<file path="config.mk">
export PLATFORM = ihp-sg13g2
export DESIGN_NAME = countdown_ctrl_flat
export DESIGN_NICKNAME = d
export VERILOG_FILES = /design/src/rtl/countdown_ctrl_if.sv /design/src/rtl/countdown_ctrl.sv /design/src/flat_wrapper.sv
export SDC_FILE = /design/constraint.sdc
export NUM_CORES = 1
export LEC_CHECK = 0
export BUFFER_PORTS_ARGS = -buffer_cell sg13g2_buf_2
export CAP_MARGIN = 20
export CORE_MARGIN = 22
export CORE_UTILIZATION = 47
export DETAILED_ROUTE_END_ITERATION = 10
export GPL_TIMING_DRIVEN = 1
export PLACE_DENSITY_LB_ADDON = 0.1
export SLEW_MARGIN = 40
export SYNTH_ARGS = -nofsm -noshare
export SYNTH_HDL_FRONTEND = slang
export SYNTH_SLANG_ARGS = --single-unit
</file>
<file path="constraint.sdc">
create_clock -name sys_clk -period 1.3 [get_ports sys_clk]
set_clock_uncertainty 0.2 [all_clocks]
set_input_delay 0.065 -clock sys_clk [delete_from_list [all_inputs] [get_ports sys_clk]]
set_output_delay 0.065 -clock sys_clk [all_outputs]
set_load 0.1 [all_outputs]
</file>
<file path="src/rtl/countdown_ctrl_if.sv">
// Control and display bus between the button/tick logic, the countdown controller and the digit scanner.
interface countdown_ctrl_if;
    logic       tick;
    logic       start_pause;
    logic       load;
    logic [3:0] preset_0;
    logic [3:0] preset_1;
    logic [3:0] preset_2;
    logic [3:0] preset_3;
    logic [3:0] num_out_0;
    logic [3:0] num_out_1;
    logic [3:0] num_out_2;
    logic [3:0] num_out_3;
    logic [1:0] state;
    logic       done_pulse;
    logic       blank;

    modport master (
        output tick, start_pause, load, preset_0, preset_1, preset_2, preset_3,
        input  num_out_0, num_out_1, num_out_2, num_out_3, state, done_pulse, blank
    );

    modport slave (
        input  tick, start_pause, load, preset_0, preset_1, preset_2, preset_3,
        output num_out_0, num_out_1, num_out_2, num_out_3, state, done_pulse, blank
    );
endinterface

</file>
<file path="src/rtl/countdown_ctrl.sv">
// MM:SS BCD countdown: preset load, run/pause toggle, 1 Hz decrement with borrow,
// alarm pulse at 00:00 and blink/blank request while done. All outputs registered.
module countdown_ctrl #(
    parameter int unsigned BLINK_HALF = 2
) (
    input  logic            sys_clk,
    input  logic            rst,
    countdown_ctrl_if.slave bus
);

    typedef enum logic [1:0] {
        ST_IDLE  = 2'b00,
        ST_RUN   = 2'b01,
        ST_PAUSE = 2'b10,
        ST_DONE  = 2'b11
    } state_t;

    localparam logic [7:0] BLINK_LAST = 8'(BLINK_HALF - 1);

    state_t          state_q, state_d;
    logic [3:0][3:0] dig_q, dig_d;
    logic            done_pulse_q, done_pulse_d;
    logic            blank_q, blank_d;
    logic [7:0]      blink_cnt_q, blink_cnt_d;

    logic [3:0][3:0] preset_sat;
    logic [3:0][3:0] dec_val;
    logic            dec_zero;
    logic            dig_nonzero;

    function automatic logic [3:0] sat_digit(input logic [3:0] v, input logic [3:0] max);
        return (v > max) ? max : v;
    endfunction

    // One-second decrement with BCD borrow; seconds tens wrap to 5, the rest to 9.
    function automatic logic [3:0][3:0] dec_mmss(input logic [3:0][3:0] d);
        logic [3:0][3:0] r;
        r = d;
        if (d[0] != 4'd0) begin
            r[0] = d[0] - 4'd1;
        end else begin
            r[0] = 4'd9;
            if (d[1] != 4'd0) begin
                r[1] = d[1] - 4'd1;
            end else begin
                r[1] = 4'd5;
                if (d[2] != 4'd0) begin
                    r[2] = d[2] - 4'd1;
                end else begin
                    r[2] = 4'd9;
                    r[3] = d[3] - 4'd1;
                end
            end
        end
        return r;
    endfunction

    always_comb begin
        preset_sat[0] = sat_digit(bus.preset_0, 4'd9);
        preset_sat[1] = sat_digit(bus.preset_1, 4'd5);
        preset_sat[2] = sat_digit(bus.preset_2, 4'd9);
        preset_sat[3] = sat_digit(bus.preset_3, 4'd9);
    end

    assign dec_val     = dec_mmss(dig_q);
    assign dec_zero    = (dec_val == '0);
    assign dig_nonzero = (dig_q != '0);

    always_comb begin
        state_d      = state_q;
        dig_d        = dig_q;
        done_pulse_d = 1'b0;
        blank_d      = 1'b0;
        blink_cnt_d  = blink_cnt_q;

        if (bus.load) begin
            dig_d       = preset_sat;
            state_d     = ST_IDLE;
            blink_cnt_d = 8'd0;
        end else begin
            unique case (state_q)
                ST_IDLE: begin
                    if (bus.start_pause && dig_nonzero) begin
                        state_d = ST_RUN;
                    end
                end
                ST_RUN: begin
                    // A tick that lands on 00:00 takes precedence over a same-cycle pause.
                    if (bus.tick && dig_nonzero) begin
                        dig_d = dec_val;
                        if (dec_zero) begin
                            state_d      = ST_DONE;
                            done_pulse_d = 1'b1;
                            blink_cnt_d  = 8'd0;
                        end else if (bus.start_pause) begin
                            state_d = ST_PAUSE;
                        end
                    end else if (bus.start_pause) begin
                        state_d = ST_PAUSE;
                    end
                end
                ST_PAUSE: begin
                    if (bus.start_pause) begin
                        state_d = ST_RUN;
                    end
                end
                ST_DONE: begin
                    blank_d = blank_q;
                    if (bus.tick) begin
                        if (blink_cnt_q >= BLINK_LAST) begin
                            blink_cnt_d = 8'd0;
                            blank_d     = ~blank_q;
                        end else begin
                            blink_cnt_d = blink_cnt_q + 8'd1;
                        end
                    end
                end
                default: state_d = ST_IDLE;
            endcase
        end
    end

    always_ff @(posedge sys_clk or posedge rst) begin
        if (rst) begin
            state_q      <= ST_IDLE;
            dig_q        <= '0;
            done_pulse_q <= 1'b0;
            blank_q      <= 1'b0;
            blink_cnt_q  <= 8'd0;
        end else begin
            state_q      <= state_d;
            dig_q        <= dig_d;
            done_pulse_q <= done_pulse_d;
            blank_q      <= blank_d;
            blink_cnt_q  <= blink_cnt_d;
        end
    end

    assign bus.num_out_0  = dig_q[0];
    assign bus.num_out_1  = dig_q[1];
    assign bus.num_out_2  = dig_q[2];
    assign bus.num_out_3  = dig_q[3];
    assign bus.state      = state_q;
    assign bus.done_pulse = done_pulse_q;
    assign bus.blank      = blank_q;

endmodule

</file>
<file path="src/flat_wrapper.sv">
// flat-port wrapper written by rule: the top's interface ports become plain ports
module countdown_ctrl_flat 
#(
    parameter int unsigned BLINK_HALF = 2
)
  (sys_clk, rst, bus_tick, bus_start_pause, bus_load, bus_preset_0, bus_preset_1, bus_preset_2, bus_preset_3, bus_num_out_0, bus_num_out_1, bus_num_out_2, bus_num_out_3, bus_state, bus_done_pulse, bus_blank);
  countdown_ctrl_if bus_i ();
  input  logic sys_clk;
  input  logic rst;
  input wire logic [$bits(bus_i.tick)-1:0] bus_tick;
  input wire logic [$bits(bus_i.start_pause)-1:0] bus_start_pause;
  input wire logic [$bits(bus_i.load)-1:0] bus_load;
  input wire logic [$bits(bus_i.preset_0)-1:0] bus_preset_0;
  input wire logic [$bits(bus_i.preset_1)-1:0] bus_preset_1;
  input wire logic [$bits(bus_i.preset_2)-1:0] bus_preset_2;
  input wire logic [$bits(bus_i.preset_3)-1:0] bus_preset_3;
  output wire logic [$bits(bus_i.num_out_0)-1:0] bus_num_out_0;
  output wire logic [$bits(bus_i.num_out_1)-1:0] bus_num_out_1;
  output wire logic [$bits(bus_i.num_out_2)-1:0] bus_num_out_2;
  output wire logic [$bits(bus_i.num_out_3)-1:0] bus_num_out_3;
  output wire logic [$bits(bus_i.state)-1:0] bus_state;
  output wire logic [$bits(bus_i.done_pulse)-1:0] bus_done_pulse;
  output wire logic [$bits(bus_i.blank)-1:0] bus_blank;
  assign bus_i.tick = bus_tick;
  assign bus_i.start_pause = bus_start_pause;
  assign bus_i.load = bus_load;
  assign bus_i.preset_0 = bus_preset_0;
  assign bus_i.preset_1 = bus_preset_1;
  assign bus_i.preset_2 = bus_preset_2;
  assign bus_i.preset_3 = bus_preset_3;
  assign bus_num_out_0 = bus_i.num_out_0;
  assign bus_num_out_1 = bus_i.num_out_1;
  assign bus_num_out_2 = bus_i.num_out_2;
  assign bus_num_out_3 = bus_i.num_out_3;
  assign bus_state = bus_i.state;
  assign bus_done_pulse = bus_i.done_pulse;
  assign bus_blank = bus_i.blank;
  countdown_ctrl #(.BLINK_HALF(BLINK_HALF)) u_core (.sys_clk(sys_clk), .rst(rst), .bus(bus_i));
endmodule
</file>
# Word level (Yosys, flattened, before mapping)
# Cells that the tools add are included.
[word_totals]
in_bits = 21
regBits = 28
elab_cells = 78
output_inout_bits = 20
[classes]
n_lt_le_gt_ge = 5
add_sub_neg = 5
n_reduce_logical = 16
mux = 34
n_eq_ne = 9
bitwise_logic = 1
[op_table]
columns = ["cell", "n"]
rows = [
  ["2-to-1 mux 16 bit", 3],
  ["2-to-1 mux 8 bit", 6],
  ["2-to-1 mux 4 bit", 8],
  ["logical NOT 16 bit", 1],
  ["case mux 8 bit (2 select lines)", 1],
  ["nonzero test 16 bit", 1],
  ["nonzero test 4 bit", 4],
  ["subtractor 4 x 1 -> 4 bit (second input constant)", 4],
  ["> comparator 4 bit (second input constant)", 3],
  ["2-to-1 mux 12 bit", 1],
  ["2-to-1 mux 2 bit", 6],
  ["inequality test 3 x 2 -> 1 bit (second input constant)", 4],
  ["adder 8 x 1 -> 8 bit (second input constant)", 1],
  [">= comparator 8 x 1 -> 1 bit (second input constant)", 1],
  ["2-to-1 mux 1 bit", 8],
  ["inequality test 3 bit (second input constant)", 2],
  ["case mux 2 bit (3 select lines)", 1],
  ["equality test 2 bit (second input constant)", 2],
  ["> comparator 4 x 3 -> 1 bit (second input constant)", 1],
  ["AND reduction 2 bit", 2],
  ["AND reduction 4 bit", 1],
  ["nonzero test 2 bit", 2],
  ["AND reduction 3 bit", 1],
  ["nonzero test 3 bit", 1],
  ["other kinds (4)", 5],
]

# Logic depth before layout (Yosys ltp)
# Gate-level depths: netlist of the first run.
[depth]
ltp_word = 9
mapped_depth = 5
ltp_nobuf = 4

# Worst setup path after synthesis of the first run
# OpenSTA, ideal clock, no wires.
[synth_timing]
kind = "register to register"
start = "reg u_core.state_q[0] (netlist: u_core.bus.state[0])"
end = "reg u_core.dig_q, in the netlist u_core.bus.num_out_3[2]"
setup_slack_ns = -0.370
arrival_time_ns = 1.338
period_less_slack_ns = 1.670
setup_time_ns = 0.132
path_stages_with_launch = 6
path_buffers = 1
required_time_ns = 0.968
cell_sequence = "dfrbpq_1 > nand3b_1 > buf_2 > or4_2 > o21ai_1 > a22oi_1"
[synth_between]
elab_chain_cells = 3
[synth_rtl]
columns = ["item", "line", "text"]
rows = [
  ["start: declaration", "countdown_ctrl.sv:20", "state_t state_q, state_d;"],
  ["start signal: assignment", "countdown_ctrl.sv:131", "state_q <= state_d;"],
  ["equality test 2 x 1 -> 1 bit", "countdown_ctrl.sv:81", "unique case (state_q)"],
  ["nonzero test 2 bit (no source line)", "n/a", ""],
  ["AND reduction 2 bit (no source line)", "n/a", ""],
  ["end signal: assignment", "countdown_ctrl.sv:132", "dig_q <= dig_d;"],
  ["end: declaration", "countdown_ctrl.sv:21", "logic [3:0][3:0] dig_q, dig_d;"],
]
# No other way between the ends.
# A chain may end at the register's enable or synchronous reset.

# Worst setup path in the final report of the first run
[layout_timing]
start = "reg u_core.dig_q, in the netlist u_core.bus.num_out_0[1]"
end = "reg u_core.dig_q, in the netlist u_core.bus.num_out_0[0]"
[layout_between]
elab_chain_cells = 5
word_cells_on_any_way = 9
cone_classes = "4 x mux; 5 x reduce/logical"
[layout_rtl]
columns = ["item", "line", "text"]
rows = [
  ["nonzero test 4 bit", "countdown_ctrl.sv:39", "if (d[0] != 4'd0) begin"],
  ["2-to-1 mux 4 bit", "countdown_ctrl.sv:39", ""],
  ["2-to-1 mux 16 bit", "countdown_ctrl.sv:89", "if (bus.tick && dig_nonzero) begin"],
  ["2-to-1 mux 16 bit", "countdown_ctrl.sv:81", ""],
  ["2-to-1 mux 16 bit", "countdown_ctrl.sv:76", "if (bus.load) begin"],
]
# Parallel ways exist; a longest one is shown, timed or not. The select of a mux whose other input is x is not followed.

==> flow_summary.rst, run 1 <==
.. list-table::
   :header-rows: 1

   * - Metric
     - Value
   * - Total Routing Usage GR
     - 0.0652
   * - Post-Syn Instances
     - approximately 170
   * - Number of vias after detailed routing
     - 1642
   * - Biggest area contributors in the synthesized netlist
     - dfrbpq_1 (41%), o21ai_1 (5.7%), nor4_1 (4.7%)
   * - WL Metal2
     - 4.05 mm
   * - Clk pin slew, worst setup/hold paths
     - 50 ps
   * - Top-Level Pins
     - 41
   * - Run status
     - finished, violations left
   * - Final Instance Area
     - about 3800 sq um
   * - Vias in the first global route
     - 1640
   * - Setup repair after global routing missed its margin
     - true
   * - Violations in the final reports
     - negative setup slack
   * - Die area
     - 13800 sq um
   * - Avg Cell Area, Syn
     - between 10 and 15 sq um
   * - Routed wl Metal4
     - 220 microns
   * - Crit path launch type
     - register
   * - Worst vdd ir
     - 12.7 mV
   * - Start-to-end type of the worst setup path
     - reg2reg
   * - Cell count after placement
     - 240
   * - Buffer levels on the longest clock path
     - 2
   * - Main combinational cell family by area after synthesis
     - simple AND/OR/NAND/NOR gates
   * - Post-detailed-route wirelength per cell
     - about 25 microns
   * - Post-synthesis sequential element count
     - 21
   * - Accumulated negative setup slack
     - -203 ps
   * - Share of synthesized area occupied by flip-flops and latches
     - 0.407
   * - DR iter-0 viols
     - 84
   * - CTS tree
     - built
   * - Areal power density over the cells
     - approximately 460 nW/um^2
   * - Max Slew Vio Count
     - 0
   * - Fin worst setup slack
     - -39.1 ps
   * - Worst-Margin Slew
     - 218 ps
   * - Max-fanout violation count
     - 0
   * - Die X
     - 117 microns
   * - Net count of the finished layout
     - between 200 and 300
   * - Tapcell Cnt
     - 0
   * - # DRC
     - 0
   * - Antenna diode count
     - 0
   * - Initial antenna violation count
     - 0
   * - Area share of the largest cell type after synthesis
     - 0.407
   * - Starting density of the core
     - 0.482
   * - Total CTS buffers
     - 5
   * - Clk root buf
     - buf_4
   * - Area fraction in and, or, nand and nor cells after synthesis
     - 0.333
   * - # fillers
     - 253
   * - Hold Path Stages
     - 4
   * - Worst min path class
     - in2reg
   * - Number of library cell types mapped by synthesis
     - 29
   * - Post-Route Hold Slack
     - 10.2 ps
   * - Number of H-tree branching levels
     - 2
   * - Reg2Reg Depth
     - 6
   * - Reported leakage power
     - 0.115 uW
   * - Fraction of final layout cells with drive strength greater than 1
     - 0.344
   * - Number of nets with antenna violations after routing
     - 0
   * - Via-per-instance ratio
     - 5.89
   * - Fmax
     - 747 MHz
   * - Maximum number of pins on one net before global-route repair
     - 9
   * - Total power consumption of the routed design
     - approximately 1700 uW
   * - Post-synthesis instance area
     - approximately 2500 sq um
   * - Overflow after GRT
     - 0
   * - Arrival time of the worst setup path
     - 1200 ps
   * - Max-Cap Viols
     - 0
   * - Area of the core
     - roughly 5200 sq um
   * - Global-route wire length before repair
     - 10.1 mm
   * - Setup violation total in the final timing report
     - 9
   * - Maximum fanout encountered on the critical timing path
     - 5
   * - Final wirelength
     - roughly 7 mm
   * - Clock Sink Count
     - 21
   * - Category of the worst setup path capture point
     - register
   * - Post-route non-filler standard cell count
     - approximately 280
   * - Slew margin rel.
     - 0.913
   * - Die boundary height
     - 117 microns
   * - Routability congestion estimate
     - 0.537
   * - Required time of the critical path
     - around 1200 ps
   * - Port Buffer Count
     - 40
   * - Fraction of the mapped netlist area in compound gates
     - 0.181
   * - Wire length on Metal3
     - 2.58 mm
   * - Prevailing post-synth register cell
     - dfrbpq_1
   * - Mux cell area share after synthesis
     - 0.0287
   * - Count of standard-cell rows
     - 19
   * - Cell taking the most area after synthesis
     - dfrbpq_1
   * - 1st-pass router iterations
     - 4
   * - Clk Latency, worst-skew pair
     - 190 ps
   * - Signed area change from the synthesized netlist to the final layout
     - 51.5%
   * - Dpl cell area
     - 3160 sq um
   * - Post-synthesis net count
     - about 190
   * - Final worst path period need
     - between 1000 and 1500 ps
   * - Synthesized-area fraction occupied by xor and xnor cells
     - 0.00575
   * - Number of failing hold endpoints at the final stage
     - 0
   * - Final period utilization
     - 1.03
   * - Post-DP HPWL
     - 4.89 mm
   * - Warnings, synthesis
     - 1
## layer usage
metal	track usage	vias to the layer above	share of wire
Metal1	-	856	-
Metal2	0.181	738	0.59
Metal3	0.0910	48	0.38
Metal4	0.00104	0	0.032
Metal5	0	-	0
## through the flow
stage,setup WS (ps),util
6_report,-39.1,0.730
4_1_cts,-19.5,0.698
2_1_floorplan,-157,-
3_3_place_gp,-16.9,0.604
3_5_place_dp,-49.4,0.604
5_1_grt,-87.6,0.730
## Yosys cell counts, drive strengths merged (2+ instances only)
library cell / count
a221oi: 5
o21ai: 16
nor3: 10
dfrbpq: 21
nor2: 9
buf: 8
nand2: 8
or3: 4
a22oi: 7
nor4: 13
mux2: 4
inv: 9
nor2b: 11
a21o: 5
nand3: 2
nand2b: 9
or4: 4
nand3b: 3
a21oi: 11
or2: 8
## logic make-up after synthesis
group                     count (synthesis)
DFF                                      21
AOI/OAI and AO/OA                        44
and+or+nand+nor                          84
buffers and inverters                    17
muxes                                     4
xor gates and xnor gates                  1
## power by group
group,total [uW],internal [uW],switching (uW)
combinational,480,174,306
sequential,957,928,29.3
clock,304,149,156
total,1740,1250,490
## layout make-up
type / instances / area (sq um) / share of cell area
Clock buffer: 5 / 72.6 / 0.0190
Inverter: 9 / 49.0 / 0.0128
Multi-Input combinational cell: 133 / 1490 / 0.389
Clock inverter: 3 / 16.3 / 0.00427
Sequential cell: 21 / 1060 / 0.277
Timing Repair Buffer: 108 / 1140 / 0.298
## worst paths after layout
path | startpoint | slack [ps] | to
max in group asynchronous | rst | 640 | u_core.bus.num_out_3[0]$_DFFE_PP0P_
max reg2reg | u_core.bus.num_out_0[1]$_DFFE_PP0P_ | -40 | u_core.bus.num_out_0[0]$_DFFE_PP0P_
min | bus_load | 10 | u_core.bus.num_out_0[3]$_DFFE_PP0P_
min in group asynchronous | rst | 40 | u_core.bus.num_out_1[2]$_DFFE_PP0P_
max | u_core.bus.num_out_0[1]$_DFFE_PP0P_ | -40 | u_core.bus.num_out_0[0]$_DFFE_PP0P_
min reg2reg | u_core.bus.num_out_3[2]$_DFFE_PP0P_ | 140 | u_core.bus.num_out_3[2]$_DFFE_PP0P_
## what timing repair did
action / CTS / global route
setup buffers: 4 / 6
gates resized for setup: 3 / 18
endpoints found under the setup margin: 7 / 17
endpoints found under the hold margin: 18 / 0
hold buffers: 22 / 0
pin swaps: 4 / 15
## registers in the layout, summed over array words and instances (netlist names)
| register | cells |
|---|---|
| u_core.bus.state | 2 |
| u_core.blink_cnt_q | 1 |
| u_core.bus.num_out_3 | 4 |
| u_core.bus.done_pulse | 1 |
| u_core.bus.num_out_0 | 4 |
| u_core.bus.num_out_2 | 4 |
| u_core.bus.blank | 1 |
| u_core.bus.num_out_1 | 4 |
## critical path, stage by stage (launching register included)
cell	delay [ps]
dfrbpq_2	190
or4_1	260
buf_2	120
or2_2	170
buf_1	90
o21ai_1	100
a22oi_1	80
## layout by cell type, fill, tap and decap left out, types with 2 or more instances in the layout
cell type / n
a221oi_1: 5
nand2_1: 7
nor2b_1: 11
o21ai_1: 16
nor3_1: 10
dfrbpq_2: 18
a21oi_2: 3
dfrbpq_1: 3
mux2_1: 4
nand3b_1: 3
a21oi_1: 8
nor4_2: 9
nor4_1: 4
nand3_1: 2
or2_2: 4
a22oi_1: 7
or2_1: 4
nand2b_1: 9
buf_2: 48
a21o_1: 5
dlygate4sd3_1: 22
buf_1: 34
buf_4: 7
or3_1: 3
inv_1: 12
or4_1: 3
nor2_1: 8
(Power assumes the default switching activity.)
==> inputs of run 2 (changes only) <==
--- a/config.mk
+++ b/config.mk
@@ -5,10 +5,11 @@
 export SDC_FILE = /design/constraint.sdc
 export NUM_CORES = 1
 export LEC_CHECK = 0
+export ABC_AREA = 1
 export BUFFER_PORTS_ARGS = -buffer_cell sg13g2_buf_2
 export CAP_MARGIN = 20
 export CORE_MARGIN = 22
-export CORE_UTILIZATION = 47
+export CORE_UTILIZATION = 48
 export DETAILED_ROUTE_END_ITERATION = 10
 export GPL_TIMING_DRIVEN = 1
 export PLACE_DENSITY_LB_ADDON = 0.1
==> flow_summary.rst, run 2 <==
.. list-table::
   :header-rows: 1

   * - Metric
     - Value
   * - Routed wl Metal4
     - 244 microns (was 220 microns)
   * - Max Slew Vio Count
     - 0 (unchanged)
   * - Most common cell after layout, fill and taps aside
     - buf_2 (unchanged)
   * - Buffer levels on the longest clock path
     - 2 (unchanged)
   * - Post-Syn Instances
     - 220 (was 171)
   * - Start-to-end type of the worst setup path
     - reg2reg (unchanged)
   * - Biggest area contributors in the synthesized netlist
     - dfrbpq_1 (39%), nand2_1 (15%), inv_1 (7.5%) (was dfrbpq_1 (41%), o21ai_1 (5.7%), nor4_1 (4.7%))
   * - Most frequent cells in the layout
     - buf_2 (49), nand2_1 (46), inv_1 (39), buf_1 (35), nor2_1 (23) (was buf_2 (48), buf_1 (34), dlygate4sd3_1 (22), dfrbpq_2 (18), o21ai_1 (16))
   * - Worst min path class
     - in2async (was in2reg)
   * - Clk Latency, worst-skew pair
     - 190 ps (about the same)
   * - Overflow after GRT
     - 0 (unchanged)
   * - Areal power density over the cells
     - 554 nW/um^2 (was 455 nW/um^2)
   * - Share of synthesized area occupied by flip-flops and latches
     - 0.393 (was 0.407)
   * - Fin worst setup slack
     - -104 ps (was -39.1 ps)
   * - Max-fanout violation count
     - 0 (unchanged)
   * - Final period utilization
     - 1.08 (was 1.03)
   * - Cells traversed along the worst timing path
     - nor2_1, nand4_1, nor3_2, nand3_1, nand2_2, nand2_2, buf_4, o21ai_1 (was or4_1, buf_2, or2_2, buf_1, o21ai_1, a22oi_1)
   * - Total CTS buffers
     - 5 (unchanged)
   * - Area of the core
     - 5270 sq um (was 5240 sq um)
   * - Maximum number of pins on one net before global-route repair
     - 9 (unchanged)
   * - Global-route wire length before repair
     - 9.98 mm (was 10.1 mm)
   * - Number of H-tree branching levels
     - 2 (unchanged)
   * - # DRC
     - 0 (unchanged)
   * - Crit path launch type
     - register (unchanged)
   * - Wire length on Metal3
     - 2.59 mm (was 2.58 mm)
   * - Run status
     - finished, violations left (unchanged)
   * - Most frequent cells after synthesis
     - nand2_1 (54), inv_1 (36), nor2_1 (26) (was dfrbpq_1 (21), o21ai_1 (16), a21oi_1 (11), nor2b_1 (11), nor4_1 (11))
   * - CP dominant cell by count
     - nand2_2
   * - Fmax
     - 712 MHz (was 747 MHz)
   * - Vias in the first global route
     - 1695 (was 1640)
   * - 1st-pass router iterations
     - 4 (unchanged)
   * - Total power consumption of the routed design
     - 2120 uW (was 1740 uW)
   * - Max-Cap Viols
     - 0 (unchanged)
   * - Area occupied by registers
     - 1040 sq um (was 1060 sq um)
   * - Setup violation total in the final timing report
     - 18 (was 9)
   * - Post-DP HPWL
     - 4.81 mm (was 4.89 mm)
   * - Number of vias after detailed routing
     - 1694 (was 1642)
   * - CTS tree
     - built (unchanged)
   * - Die X
     - 118 microns (was 117 microns)
   * - Tapcell Cnt
     - 0 (unchanged)
   * - Slew margin rel.
     - 0.912 (was 0.913)
   * - Total Routing Usage GR
     - 0.0643 (was 0.0652)
   * - Worst-Margin Slew
     - 221 ps (was 218 ps)
   * - Clock Sink Count
     - 21 (unchanged)
   * - Post-detailed-route wirelength per cell
     - 19.0 microns (was 24.6 microns)
   * - CP bufs+invs
     - 1 (was 2)
   * - Top-Level Pins
     - 41 (unchanged)
   * - Post-synthesis net count
     - 241 (was 192)
   * - Post-Route Hold Slack
     - 3.54 ps (was 10.2 ps)
   * - Clk root buf
     - buf_4 (unchanged)
   * - Post-synthesis sequential element count
     - 21 (unchanged)
   * - Reported leakage power
     - 0.116 uW (was 0.115 uW)
   * - Category of the worst setup path capture point
     - register (unchanged)
   * - Delay of the slowest cell on the worst path
     - 190 ps (was 260 ps)
   * - Number of failing hold endpoints at the final stage
     - 0 (unchanged)
   * - Signed area change from the synthesized netlist to the final layout
     - 46.5% (was 51.5%)
   * - Clk pin slew, worst setup/hold paths
     - 50 ps (about the same)
   * - Cell family with the largest share of critical-path delay
     - simple AND/OR/NAND/NOR gates (unchanged)
   * - Final wirelength
     - 6.30 mm (was 6.85 mm)
   * - WL Metal2
     - 3.43 mm (was 4.05 mm)
   * - Required time of the critical path
     - 1150 ps (was 1160 ps)
   * - Warnings, synthesis
     - 1 (unchanged)
   * - Cell taking the most area after synthesis
     - dfrbpq_1 (unchanged)
   * - Prevailing post-synth register cell
     - dfrbpq_1 (unchanged)
   * - Routability congestion estimate
     - 0.502 (was 0.537)
   * - Die area
     - 13900 sq um (was 13800 sq um)
   * - Setup repair after global routing missed its margin
     - true (unchanged)
   * - Net count of the finished layout
     - 351 (was 299)
   * - Avg Cell Area, Syn
     - 11.9 sq um (was 14.8 sq um)
   * - DR iter-0 viols
     - 90 (was 84)
   * - Maximum fanout encountered on the critical timing path
     - 6 (was 5)
   * - Violations in the final reports
     - negative setup slack (unchanged)
   * - Accumulated negative setup slack
     - -1300 ps (was -203 ps)
   * - Multi-input combinational cell area
     - 1380 sq um (was 1490 sq um)
   * - Count of standard-cell rows
     - 19 (unchanged)
   * - # fillers
     - 269 (was 253)
   * - Antenna diode count
     - 0 (unchanged)
   * - Highest layer used for signal routing
     - Metal5 (was Metal4)
   * - Starting density of the core
     - 0.496 (was 0.482)
   * - Arrival time of the worst setup path
     - 1260 ps (was 1200 ps)
   * - Area share of the largest cell type after synthesis
     - 0.393 (was 0.407)
   * - Port Buffer Count
     - 40 (unchanged)
   * - Number of nets with antenna violations after routing
     - 0 (unchanged)
   * - Fraction of final layout cells with drive strength greater than 1
     - 0.254 (was 0.344)
   * - Number of library cell types mapped by synthesis
     - 19 (was 29)
   * - Dominant cell by count in the synthesized netlist
     - nand2_1 (was dfrbpq_1)
   * - Worst vdd ir
     - 5.66 mV (was 12.7 mV)
   * - Critical Path Slowest Stage Cell
     - dfrbpq_2 (was or4_1)
   * - Post-synthesis instance area
     - 2610 sq um (was 2530 sq um)
   * - Final worst path period need
     - 1400 ps (was 1340 ps)
   * - Die boundary height
     - 118 microns (was 117 microns)
   * - Final Instance Area
     - 3830 sq um (about the same)
   * - Initial antenna violation count
     - 0 (unchanged)
   * - Via-per-instance ratio
     - 5.12 (was 5.89)
   * - Dpl cell area
     - 3300 sq um (was 3160 sq um)
run 2: cell count changes in the layout (fill, tap and decap cells not counted), sizes merged, moves of 5 or more:
cell | previous run | this run
a221oi | 5 | 0
nand2b | 9 | 3
nor2b | 11 | 1
nor2 | 9 | 27
a22oi | 7 | 2
nand3 | 2 | 14
nor4 | 13 | 0
inv | 12 | 39
nand2 | 8 | 56
or2 | 8 | 0
run 2: kinds of logic after synthesis:
logic type / count (synthesis) / share of synthesized area
and+or+nand+nor: 117 / 0.362
buffers and inverters: 42 / 0.0972
DFF: 21 / 0.393
AOI/OAI and AO/OA: 37 / 0.131
xor gates and xnor gates: 3 / 0.0167
run 2: metrics by stage:
stage	instances	util	setup WS [ps]
after floorplan	220	-	-343
after global placement	299	0.626	-86.7
after detailed placement	299	0.626	-109
after CTS	329	0.717	-110
after global routing	331	0.726	-218
final	331	0.726	-104
run 2: layout make-up:
class,count,share of cell area
Inverter,36,0.0512
Clock inverter,3,0.00426
Timing Repair Buffer,109,0.292
Multi-Input combinational cell,157,0.361
Sequential cell,21,0.272
Clock buffer,5,0.0189
run 2: report_power, final:
group / switching [uW] / total [uW] / internal (uW)
clock: 151 / 300 / 149
sequential: 31.0 / 1010 / 980
combinational: 553 / 809 / 256
total: 735 / 2120 / 1380
run 2: timing repair:
| action | in CTS | in global routing |
|---|---|---|
| gates resized for setup | 10 | 7 |
| endpoints found under the hold margin | 19 | 0 |
| setup buffers | 3 | 3 |
| endpoints found under the setup margin | 20 | 20 |
| hold buffers | 21 | 0 |
| pin swaps | 7 | 2 |
run 2: routing by layer:
metal,up-vias,GRT usage
Metal1,937,-
Metal2,703,0.171
Metal3,51,0.0955
Metal4,3,0.000345
Metal5,-,0
run 2: path summary, 6_finish.rpt:
kind	from	endpoint	slack, ps	cells past startpoint
max	u_core.bus.num_out_1[2]$_DFFE_PP0P_	u_core.bus.num_out_0[1]$_DFFE_PP0P_	-100	8
min	rst	u_core.bus.num_out_3[3]$_DFFE_PP0P_	4	2
max reg2reg	u_core.bus.num_out_1[2]$_DFFE_PP0P_	u_core.bus.num_out_0[1]$_DFFE_PP0P_	-100	8
min reg2reg	u_core.blink_cnt_q[0]$_DFFE_PP0P_	u_core.blink_cnt_q[0]$_DFFE_PP0P_	100	2
max in group asynchronous	rst	u_core.bus.done_pulse$_DFF_PP0_	690	3
min in group sys_clk	bus_tick	u_core.bus.done_pulse$_DFF_PP0_	80	9
